File: config.mk
export PLATFORM = ihp-sg13g2
export DESIGN_NAME = pipe_stage_reg
export DESIGN_NICKNAME = d
export VERILOG_FILES = /design/src/rtl/pipe_stage_reg.sv
export SDC_FILE = /design/constraint.sdc
export NUM_CORES = 1
export LEC_CHECK = 0
export BUFFER_PORTS_ARGS = -buffer_cell sg13g2_buf_2
export CAP_MARGIN = 20
export CELL_PAD_IN_SITES_DETAIL_PLACEMENT = 0
export CELL_PAD_IN_SITES_GLOBAL_PLACEMENT = 1
export CORE_MARGIN = 24
export CORE_UTILIZATION = 48
export DETAILED_ROUTE_END_ITERATION = 10
export HOLD_SLACK_MARGIN = 0.03
export PLACE_DENSITY_LB_ADDON = 0.1
export SYNTH_ARGS = -nofsm -noshare
export SYNTH_HDL_FRONTEND = slang
export SYNTH_SLANG_ARGS = --single-unit
File: constraint.sdc
create_clock -name clk -period 2.7 [get_ports clk]
set_input_delay 0.54 -clock clk [delete_from_list [all_inputs] [get_ports clk]]
set_output_delay 0.54 -clock clk [all_outputs]
set_load 0.005 [all_outputs]
File: src/rtl/pipe_stage_reg.sv
// Pipeline-stage register with valid/ready handshaking on both sides, a 2-entry
// skid buffer for full throughput and a synchronous flush for squashing.
module pipe_stage_reg #(
  parameter int             N       = 32,
  parameter logic [N-1:0]   RST_VAL = '0
) (
  input  logic         clk,
  input  logic         rst,
  input  logic         flush_i,
  input  logic         in_valid_i,
  output logic         in_ready_o,
  input  logic [N-1:0] in_data_i,
  output logic         out_valid_o,
  input  logic         out_ready_i,
  output logic [N-1:0] out_data_o,
  output logic [1:0]   count_o
);

  typedef enum logic [1:0] {
    EMPTY = 2'd0,
    ONE   = 2'd1,
    FULL  = 2'd2
  } state_t;

  state_t       state_q, state_d;
  logic         in_ready_q, out_valid_q;
  logic [1:0]   count_q;
  logic         in_ready_d, out_valid_d;
  logic [1:0]   count_d;
  logic [N-1:0] main_q, skid_q;

  logic push, pop;
  logic load_main_in, load_main_skid, load_skid;

  assign push = in_valid_i & in_ready_q;
  assign pop  = out_valid_q & out_ready_i;

  // Next-state and data-path steering. A flush overrides every transfer.
  always_comb begin
    // NOTE: every signal gets a default before the case so no latch is inferred.
    state_d        = state_q;
    load_main_in   = 1'b0;
    load_main_skid = 1'b0;
    load_skid      = 1'b0;

    if (flush_i) begin
      state_d = EMPTY;
    end else begin
      unique case (state_q)
        EMPTY: begin
          if (push) begin
            load_main_in = 1'b1;
            state_d      = ONE;
          end
        end
        ONE: begin
          if (push && pop) begin
            load_main_in = 1'b1;
          end else if (push) begin
            load_skid = 1'b1;
            state_d   = FULL;
          end else if (pop) begin
            state_d = EMPTY;
          end
        end
        FULL: begin
          if (pop) begin
            load_main_skid = 1'b1;
            state_d        = ONE;
          end
        end
        default: state_d = EMPTY;
      endcase
    end
  end

  // Output flags are precomputed from the next state so every output is a flop.
  always_comb begin
    in_ready_d  = 1'b1;
    out_valid_d = 1'b0;
    count_d     = 2'd0;
    unique case (state_d)
      ONE: begin
        out_valid_d = 1'b1;
        count_d     = 2'd1;
      end
      FULL: begin
        in_ready_d  = 1'b0;
        out_valid_d = 1'b1;
        count_d     = 2'd2;
      end
      default: ;
    endcase
  end

  always_ff @(posedge clk or posedge rst) begin
    // NOTE: sequential state uses non-blocking assignments so all flops update together.
    if (rst) begin
      state_q     <= EMPTY;
      in_ready_q  <= 1'b1;
      out_valid_q <= 1'b0;
      count_q     <= 2'd0;
    end else begin
      state_q     <= state_d;
      in_ready_q  <= in_ready_d;
      out_valid_q <= out_valid_d;
      count_q     <= count_d;
    end
  end

  // NOTE: payload registers are reset because RST_VAL is architecturally visible on out_data_o.
  always_ff @(posedge clk or posedge rst) begin
    if (rst) begin
      main_q <= RST_VAL;
    end else if (flush_i) begin
      main_q <= RST_VAL;
    end else if (load_main_in) begin
      main_q <= in_data_i;
    end else if (load_main_skid) begin
      main_q <= skid_q;
    end
  end

  always_ff @(posedge clk or posedge rst) begin
    if (rst) begin
      skid_q <= RST_VAL;
    end else if (flush_i) begin
      skid_q <= RST_VAL;
    end else if (load_skid) begin
      skid_q <= in_data_i;
    end
  end

  assign in_ready_o  = in_ready_q;
  assign out_valid_o = out_valid_q;
  assign out_data_o  = main_q;
  assign count_o     = count_q;

endmodule
==> metrics, run 1 <==
WP data arrival 1.65 ns; most common cell after layout, fill and taps aside inv_1; final hold violation count 0; max-fanout violation count 1; CP cell instances buf_2 > nor2b_2 > and4_1 > buf_2 > buf_1 > nand2_2 > a21oi_2; routed wire length 11830 um; area grow syn2layout 13.38%; R2R Setup Slk 1.32 ns; die height 162.2 um; Hold WC Path Type flop to flop; Seq cells post-synth 68; Syn Inst Count 342; Hold Crit Start out_data_o[22]; nets 482; number of global-route vias before repair 2914; number of different library cells in the post-synthesis netlist 24; total CTS buffers 17; Core ar. 12470 um^2; share of cells above drive strength 1 35.16%; sum of buffers and inverters on the critical path 3; Worst Tran Pin Value 0.4839 ns; top cells by area, synth dfrbpq_1 (53%), a221oi_1 (7.6%), a21oi_2 (7.2%); failing checks fanout limit; post-CTS sizing 0; largest net degree at the start of global routing 17; area fraction of the dominant cell type after synthesis 53.19%; CTS tree done; Slew Viols, Final 0; hold path cells 2; Hold WS 0.2964 ns; Switching Share 18.63%; synthesis warning total 1; most frequent CP cell buf_2; GRT overflow 0; # diodes 0; syn_area_per_cell 18.31 um^2; RSZ-0062 raised after global routing false; most frequent cells in the layout inv_1 (79), buf_2 (75), dfrbpq_1 (68); power per cell area 352.8 nW/um^2; Sink Count 68; register area share after synthesis 53.19%; Via density 5.686; synthesized cell area 6263 um^2; final core utilization 56.95%; Crit. End Element flop; DR pass1 iterations 4; relative max-transition margin 80.70%; Slowest-stage cell, CP and4_1; Psw 466.8 uW; hold path endpoint out_data_o[22]; Die ar. 26320 um^2; H-tree Lvls 4; Worst setup SP type primary input; Max Freq 691.5 MHz; crit path time final 1.446 ns; Placement Setup Slack 0.8966 ns; first-pass GRT wire length 18760 um; hpwl dp 9245 um; RR Endpoint out_data_o[13]; P_int 2.038 mW; Ports 73; Row Count 29; clk root buf buf_4; Reg2Reg Launch Point count_o[0]; max cap viols 0; Initial Util 50.23%; cell taking the most area after synthesis dfrbpq_1; routability cong. 0.5082; total power 2.506 mW; via count 2587; Final setup viols 0; status finished, violations left; Crit Path Category primary input to flop; initial antenna violation count 0; DRC errors left 0; maximum clock path buffer count 2; GR Util All Layers 6.428%; Final WS setup 1.254 ns; antenna viol nets, final 0; 1st-iter DRT viols 132; P_leak 369.4 nW; CP required 2.91 ns; Crit path largest cell delay 0.29 ns; Clock Latency Late Sink 0.33 ns; Clk pin slew, worst setup/hold paths 0.03 ns; Post-CTS Setup Bufs 0; Tap Cells 0; TNS Setup 0 ns; depth of the most critical reg-to-reg path 6; critical path fanouts, max 8; clock skew 0.005391 ns; Reg power frac 60.1%; Tcrit/Tclk final 53.56%; Hold-fix buffers, CTS 0; Comb power frac 10.0%; Mapped Nets 379; CP delay by family, top buffers and inverters; Max IR drop VDD 0.003295 V; part of the power in the clock network 29.9%; DR WL/cell 25.99 um; PortBufs 72; width of the chip 162.2 um; Layout fillers 707
sequential cells by signal, summed over array words and instances, names as in the netlist:
| register | count |
|---|---|
| out_data_o | 32 |
| skid_q | 32 |
| count_o | 2 |
| in_ready_o | 1 |
| out_valid_o | 1 |
area by class of cell:
class                           count  area, um^2  share of cell area [%]
Multi-Input combinational cell    180        2007                   28.26
Clock buffer                       17       391.9                   5.519
Timing Repair Buffer              110       934.4                   13.16
Clock inverter                     12       65.32                  0.9198
Sequential cell                    68        3331                   46.91
Inverter                           68       372.0                   5.238
power groups by stage:
stage / sequential [mW] / combinational [mW] / clock (mW)
2_1_floorplan: 1.52 / 0.187 / 0
3_3_place_gp: 1.52 / 0.255 / 0
3_5_place_dp: 1.52 / 0.257 / 0
4_1_cts: 1.51 / 0.258 / 0.766
5_1_grt: 1.51 / 0.285 / 0.811
6_report: 1.51 / 0.251 / 0.749
cell usage after synthesis:
master and count:
nor2_2 1, inv_2 1, nand2b_2 2, and4_1 2
a221oi_1 33, o21ai_1 33, buf_16 6, nor2b_2 1
or2_1 1, inv_1 67, buf_8 5, dfrbpq_1 68
buf_1 6, and2_1 1, buf_2 2, a21oi_1 3
nand2_2 32, a21oi_2 31, nand4_1 1, nand2_1 35
nand3_1 2, a21o_1 1, buf_4 7, nor2_1 1
routing by layer:
layer	wire, um	part of all wire, %	track usage (%)
Metal2	6088	51	14.97
Metal3	5675	48	11.13
Metal4	61	0.52	0
Metal5	0	0	0
stage by stage:
step	instances	cell area (um^2)
3_5_place_dp	426	6644
3_3_place_gp	426	6644
2_1_floorplan	342	6263
4_1_cts	455	7102
5_1_grt	455	7102
6_report	455	7102
cell families (layout without fill, tap and decap cells):
logic type / Yosys count / count (layout) / synth area share, %
compound gates: 101 / 101 / 20.25
flops: 68 / 68 / 53.19
buf+inv: 94 / 207 / 14.77
simple gates: 79 / 79 / 11.79
worst max-delay path by stage:
stage,startpoint,to,slack [ns],cells past startpoint
2_1_floorplan,rst,count_o[0],0.76,1
3_5_place_dp,in_valid_i,skid_q[7],0.90,7
3_3_place_gp,in_valid_i,skid_q[2],0.94,7
5_1_grt,count_o[0],out_data_o[13],1.17,6
6_report,in_valid_i,skid_q[10],1.25,7
4_1_cts,in_valid_i,skid_q[10],1.24,7
worst min-delay path, stage by stage, from the launching register on:
cell and delay, ns:
dfrbpq_1 0.18, inv_1 0.03, a221oi_1 0.06
(Power assumes the default switching activity.)
==> run 2: changes to the inputs <==
- CORE_UTILIZATION: 48 -> 40
- clock period: 2.7 -> 1.3 ns (I/O delays scaled with it)
==> run 2 against run 1 <==
- the flow still finishes with violations (fanout limit)
- cell area grew 3.3%
- via count up 1.9%
- sequential cell count unchanged
- sequential share of layout area is 1.5 points lower
- routed wire length grew 5.4%
- sequential power grew 110%
- non-clock buffer count rose by 15
- largest power group unchanged
==> metrics, run 2 (synthesized netlist as in run 1, its figures left out) <==
Tap Cells 0; DR WL/cell 26.52 um; CP required 1.48 ns; Layout fillers 918; maximum clock path buffer count 2; sum of buffers and inverters on the critical path 2; CP delay by family, top buffers and inverters; die height 173.1 um; largest net degree at the start of global routing 17; Max Freq 891.0 MHz; Ports 73; area grow syn2layout 17.15%; depth of the most critical reg-to-reg path 6; power per cell area 718.6 nW/um^2; critical path fanouts, max 8; most common cell after layout, fill and taps aside buf_2; Max IR drop VDD 0.03086 V; initial antenna violation count 0; PortBufs 72; Core ar. 15100 um^2; hpwl dp 9858 um; RSZ-0062 raised after global routing false; Crit Path Category flop to flop; H-tree Lvls 4; 1st-iter DRT viols 131; DR pass1 iterations 4; hold path endpoint out_valid_o; WP data arrival 1.31 ns; Hold-fix buffers, CTS 0; Sink Count 68; Die ar. 29980 um^2; via count 2636; share of cells above drive strength 1 37.87%; routability cong. 0.4776; Final setup viols 0; number of global-route vias before repair 2981; CTS tree done; Worst Tran Pin Value 0.2769 ns; Slowest-stage cell, CP dfrbpq_1; Clock Latency Late Sink 0.33 ns; GRT overflow 0; hold path cells 2; RR Endpoint out_data_o[14]; clk root buf buf_4; width of the chip 173.1 um; R2R Setup Slk 0.18 ns; Hold Crit Start flush_i; failing checks fanout limit; # diodes 0; total CTS buffers 17; Clk pin slew, worst setup/hold paths 0.04 ns; max-fanout violation count 1; Slew Viols, Final 0; nets 497; Initial Util 41.49%; Via density 5.609; crit path time final 1.122 ns; GR Util All Layers 5.788%; post-CTS sizing 0; Row Count 32; Worst setup SP type flop; status finished, violations left; Crit path largest cell delay 0.26 ns; antenna viol nets, final 0; Post-CTS Setup Bufs 0; total power 5.273 mW; final hold violation count 0; DRC errors left 0; most frequent cells in the layout buf_2 (83), inv_1 (78), dfrbpq_1 (68); Crit. End Element flop; routed wire length 12460 um; Hold WC Path Type primary input to flop; P_leak 520.0 nW; CP cell instances nand2b_2 > or2_1 > buf_2 > buf_2 > o21ai_1 > a221oi_1; TNS Setup 0 ns; relative max-transition margin 88.96%; clock skew 0.003404 ns; Tcrit/Tclk final 86.34%; most frequent CP cell buf_2; max cap viols 0; Reg2Reg Launch Point count_o[0]; first-pass GRT wire length 19840 um
run 2: area by class of cell:
type | instances | area [um^2] | share of cell area [%]
sequential | 68 | 3331 | 45.40
timing repair buffer | 125 | 1168 | 15.92
clock buffer | 17 | 391.9 | 5.341
inverter | 68 | 373.8 | 5.094
clock inverter | 12 | 65.32 | 0.8902
multi-input combinational | 180 | 2007 | 27.35
run 2: power by group:
group	switching [mW]	internal, mW
Combinational	0.316	0.263
Clock	0.613	0.954
Sequential	0.0628	3.06
Total	0.992	4.28
run 2: worst max-delay path by stage:
stage | cells after the start | end | start
detailed placement | 7 | out_data_o[9] | out_ready_i
finish | 6 | out_data_o[14] | count_o[0]
global placement | 7 | out_data_o[12] | out_ready_i
floorplan | 1 | count_o[0] | rst
CTS | 6 | out_data_o[14] | count_o[0]
global route | 6 | out_data_o[15] | count_o[0]
run 2: worst register-to-register path: stages (launching register included):
cell      delay [ns]
dfrbpq_1        0.26
nand2b_2        0.15
or2_1           0.11
buf_2           0.13
buf_2           0.15
o21ai_1         0.08
a221oi_1        0.11
run 2: per-layer routing:
metal   vias up  wire length (um)  global-route usage [%]
Metal1     1435                 -                       -
Metal4        0                72                       0
Metal2     1183              6596                   13.73
Metal5        -                 0                       0
Metal3       18              5796                   9.812
run 2: metrics by stage:
stage	hold WS, ns	instances	util (%)	cell area [um^2]	setup slack (ns)
2_1_floorplan	0.2764	342	-	6265	0.2427
3_3_place_gp	0.2878	441	45.58	6880	0.1319
3_5_place_dp	0.2900	441	45.58	6880	0.1046
4_1_cts	0.07123	470	48.61	7337	0.1828
5_1_grt	0.06383	470	48.61	7337	0.09667
6_report	0.09016	470	48.61	7337	0.1776
==> run 3: changes to the inputs <==
- CAP_MARGIN: 20 -> default
- CORE_UTILIZATION: 40 -> 41
- CTS_BUF_LIST: default -> sg13g2_buf_8
==> run 3 against run 2 <==
- the flow still finishes with violations (fanout limit)
- first-iteration DRC count rose by 18%
- global-route usage increased by 0.16 points
- final cell count rose by 0.64%
- setup slack worse by 0.045 ns
- largest cell class unchanged
- sequential cell count stayed put
- sequential share of layout area is essentially flat
- fmax is 3.8% lower
- highest routed layer is now Metal5
- non-clock buffer count increased by 3
- clock power about the same
- utilization grew 0.62 points
- clock skew about the same
==> metrics, run 3 (synthesized netlist as in run 1, its figures left out) <==
DR WL/cell 26.64 um; Reg power frac 59.3%; hold path endpoint skid_q[8]; Crit Path Category flop to flop; clock skew 0.003350 ns; WP data arrival 1.25 ns; Psw 978.1 uW; hpwl dp 9872 um; Ports 73; # diodes 0; via count 2668; Max IR drop VDD 0.01283 V; most frequent cells in the layout buf_2 (79), inv_1 (78), dfrbpq_1 (68); Post-CTS Setup Bufs 0; routed wire length 12600 um; status finished, violations left; depth of the most critical reg-to-reg path 5; Worst Tran Pin Value 0.2533 ns; nets 500; Clock Latency Late Sink 0.22 ns; max cap viols 0; 1st-iter DRT viols 155; antenna viol nets, final 0; fin cells 473; routability cong. 0.4810; hold path cells 3; most common cell after layout, fill and taps aside buf_2; crit path time final 1.167 ns; clk root buf buf_8; die height 171.6 um; initial antenna violation count 0; Hold WC Path Type primary input to flop; Sink Count 68; first-pass GRT wire length 19400 um; P_int 4.295 mW; CP required 1.39 ns; Row Count 32; Reg2Reg Launch Point count_o[0]; total CTS buffers 17; Crit. End Element flop; DRC errors left 0; Hold Crit Start in_data_i[8]; Comb power frac 10.8%; CTS tree done; number of global-route vias before repair 2935; Tap Cells 0; Switching Share 18.55%; Die ar. 29440 um^2; GRT overflow 0; Tcrit/Tclk final 89.79%; DR pass1 iterations 4; largest net degree at the start of global routing 17; Slew Viols, Final 0; Clk pin slew, worst setup/hold paths 0.03 ns; GR Util All Layers 5.948%; TNS Setup 0 ns; RSZ-0062 raised after global routing false; max-fanout violation count 1; RR Endpoint out_data_o[4]; critical path fanouts, max 8; R2R Setup Slk 0.13 ns; Core ar. 14920 um^2; maximum clock path buffer count 2; final hold violation count 0; Max Freq 856.7 MHz; Via density 5.641; part of the power in the clock network 29.9%; Final setup viols 0; relative max-transition margin 89.90%; Layout fillers 898; H-tree Lvls 4; area grow syn2layout 17.27%; width of the chip 171.6 um; Initial Util 41.97%; P_leak 511.1 nW; Worst setup SP type flop; share of cells above drive strength 1 36.58%; post-CTS sizing 0; power per cell area 718.0 nW/um^2; PortBufs 72; placed cells 444; failing checks fanout limit; Hold-fix buffers, CTS 0
[run 3: cell types whose count changed in the layout (fill, tap and decap cells not counted), sizes merged]
| cell | before | now |
|---|---|---|
| buf | 142 | 145 |
[run 3: metal layers]
metal,part of all wire (%),track usage (%),routed length (um)
Metal3,43,9.212,5437
Metal2,56,15.26,7000
Metal5,0.056,0,7
Metal4,1.2,0,152
[run 3: power by group through the flow]
stage | Combinational [mW] | Sequential [mW] | Clock, mW
after floorplan | 0.388 | 3.15 | 0
after global placement | 0.581 | 3.15 | 0
after detailed placement | 0.583 | 3.15 | 0
after CTS | 0.585 | 3.13 | 1.62
after global routing | 0.642 | 3.14 | 1.70
final | 0.568 | 3.13 | 1.58
[run 3: through the flow]
stage	util, %	power (mW)	setup WS, ns	hold WS, ns	instance area [um^2]
floorplan	-	3.533	0.2427	0.2764	6265
finish	49.22	5.274	0.1327	0.2096	7345
detailed placement	46.10	3.736	0.05944	0.2899	6878
global placement	46.10	3.731	0.07453	0.2869	6878
CTS	49.22	5.331	0.1194	0.1947	7345
global route	49.22	5.481	0.008627	0.1995	7345
[run 3: how the worst max path moves through the flow]
stage | start | to | slack (ns) | cells past startpoint
6_report | count_o[0] | out_data_o[4] | 0.13 | 5
5_1_grt | count_o[0] | out_data_o[15] | 0.009 | 5
4_1_cts | count_o[0] | out_data_o[4] | 0.12 | 5
3_5_place_dp | out_ready_i | out_data_o[9] | 0.06 | 6
3_3_place_gp | out_ready_i | out_data_o[1] | 0.07 | 6
2_1_floorplan | rst | count_o[0] | 0.24 | 1
[run 3: cell type report]
cell class / instances / area, um^2 / share of cell area, %
Multi-Input combinational cell: 180 / 2007 / 27.32
Inverter: 68 / 373.8 / 5.089
Timing Repair Buffer: 128 / 1167 / 15.88
Clock buffer: 17 / 401.0 / 5.459
Sequential cell: 68 / 3331 / 45.36
Clock inverter: 12 / 65.32 / 0.8893
[run 3: critical path, cell delays in order, from the launching register on]
cell	delay (ns)
dfrbpq_1	0.26
nand2b_2	0.15
nor2_1	0.05
a21oi_2	0.20
buf_1	0.26
a221oi_1	0.11
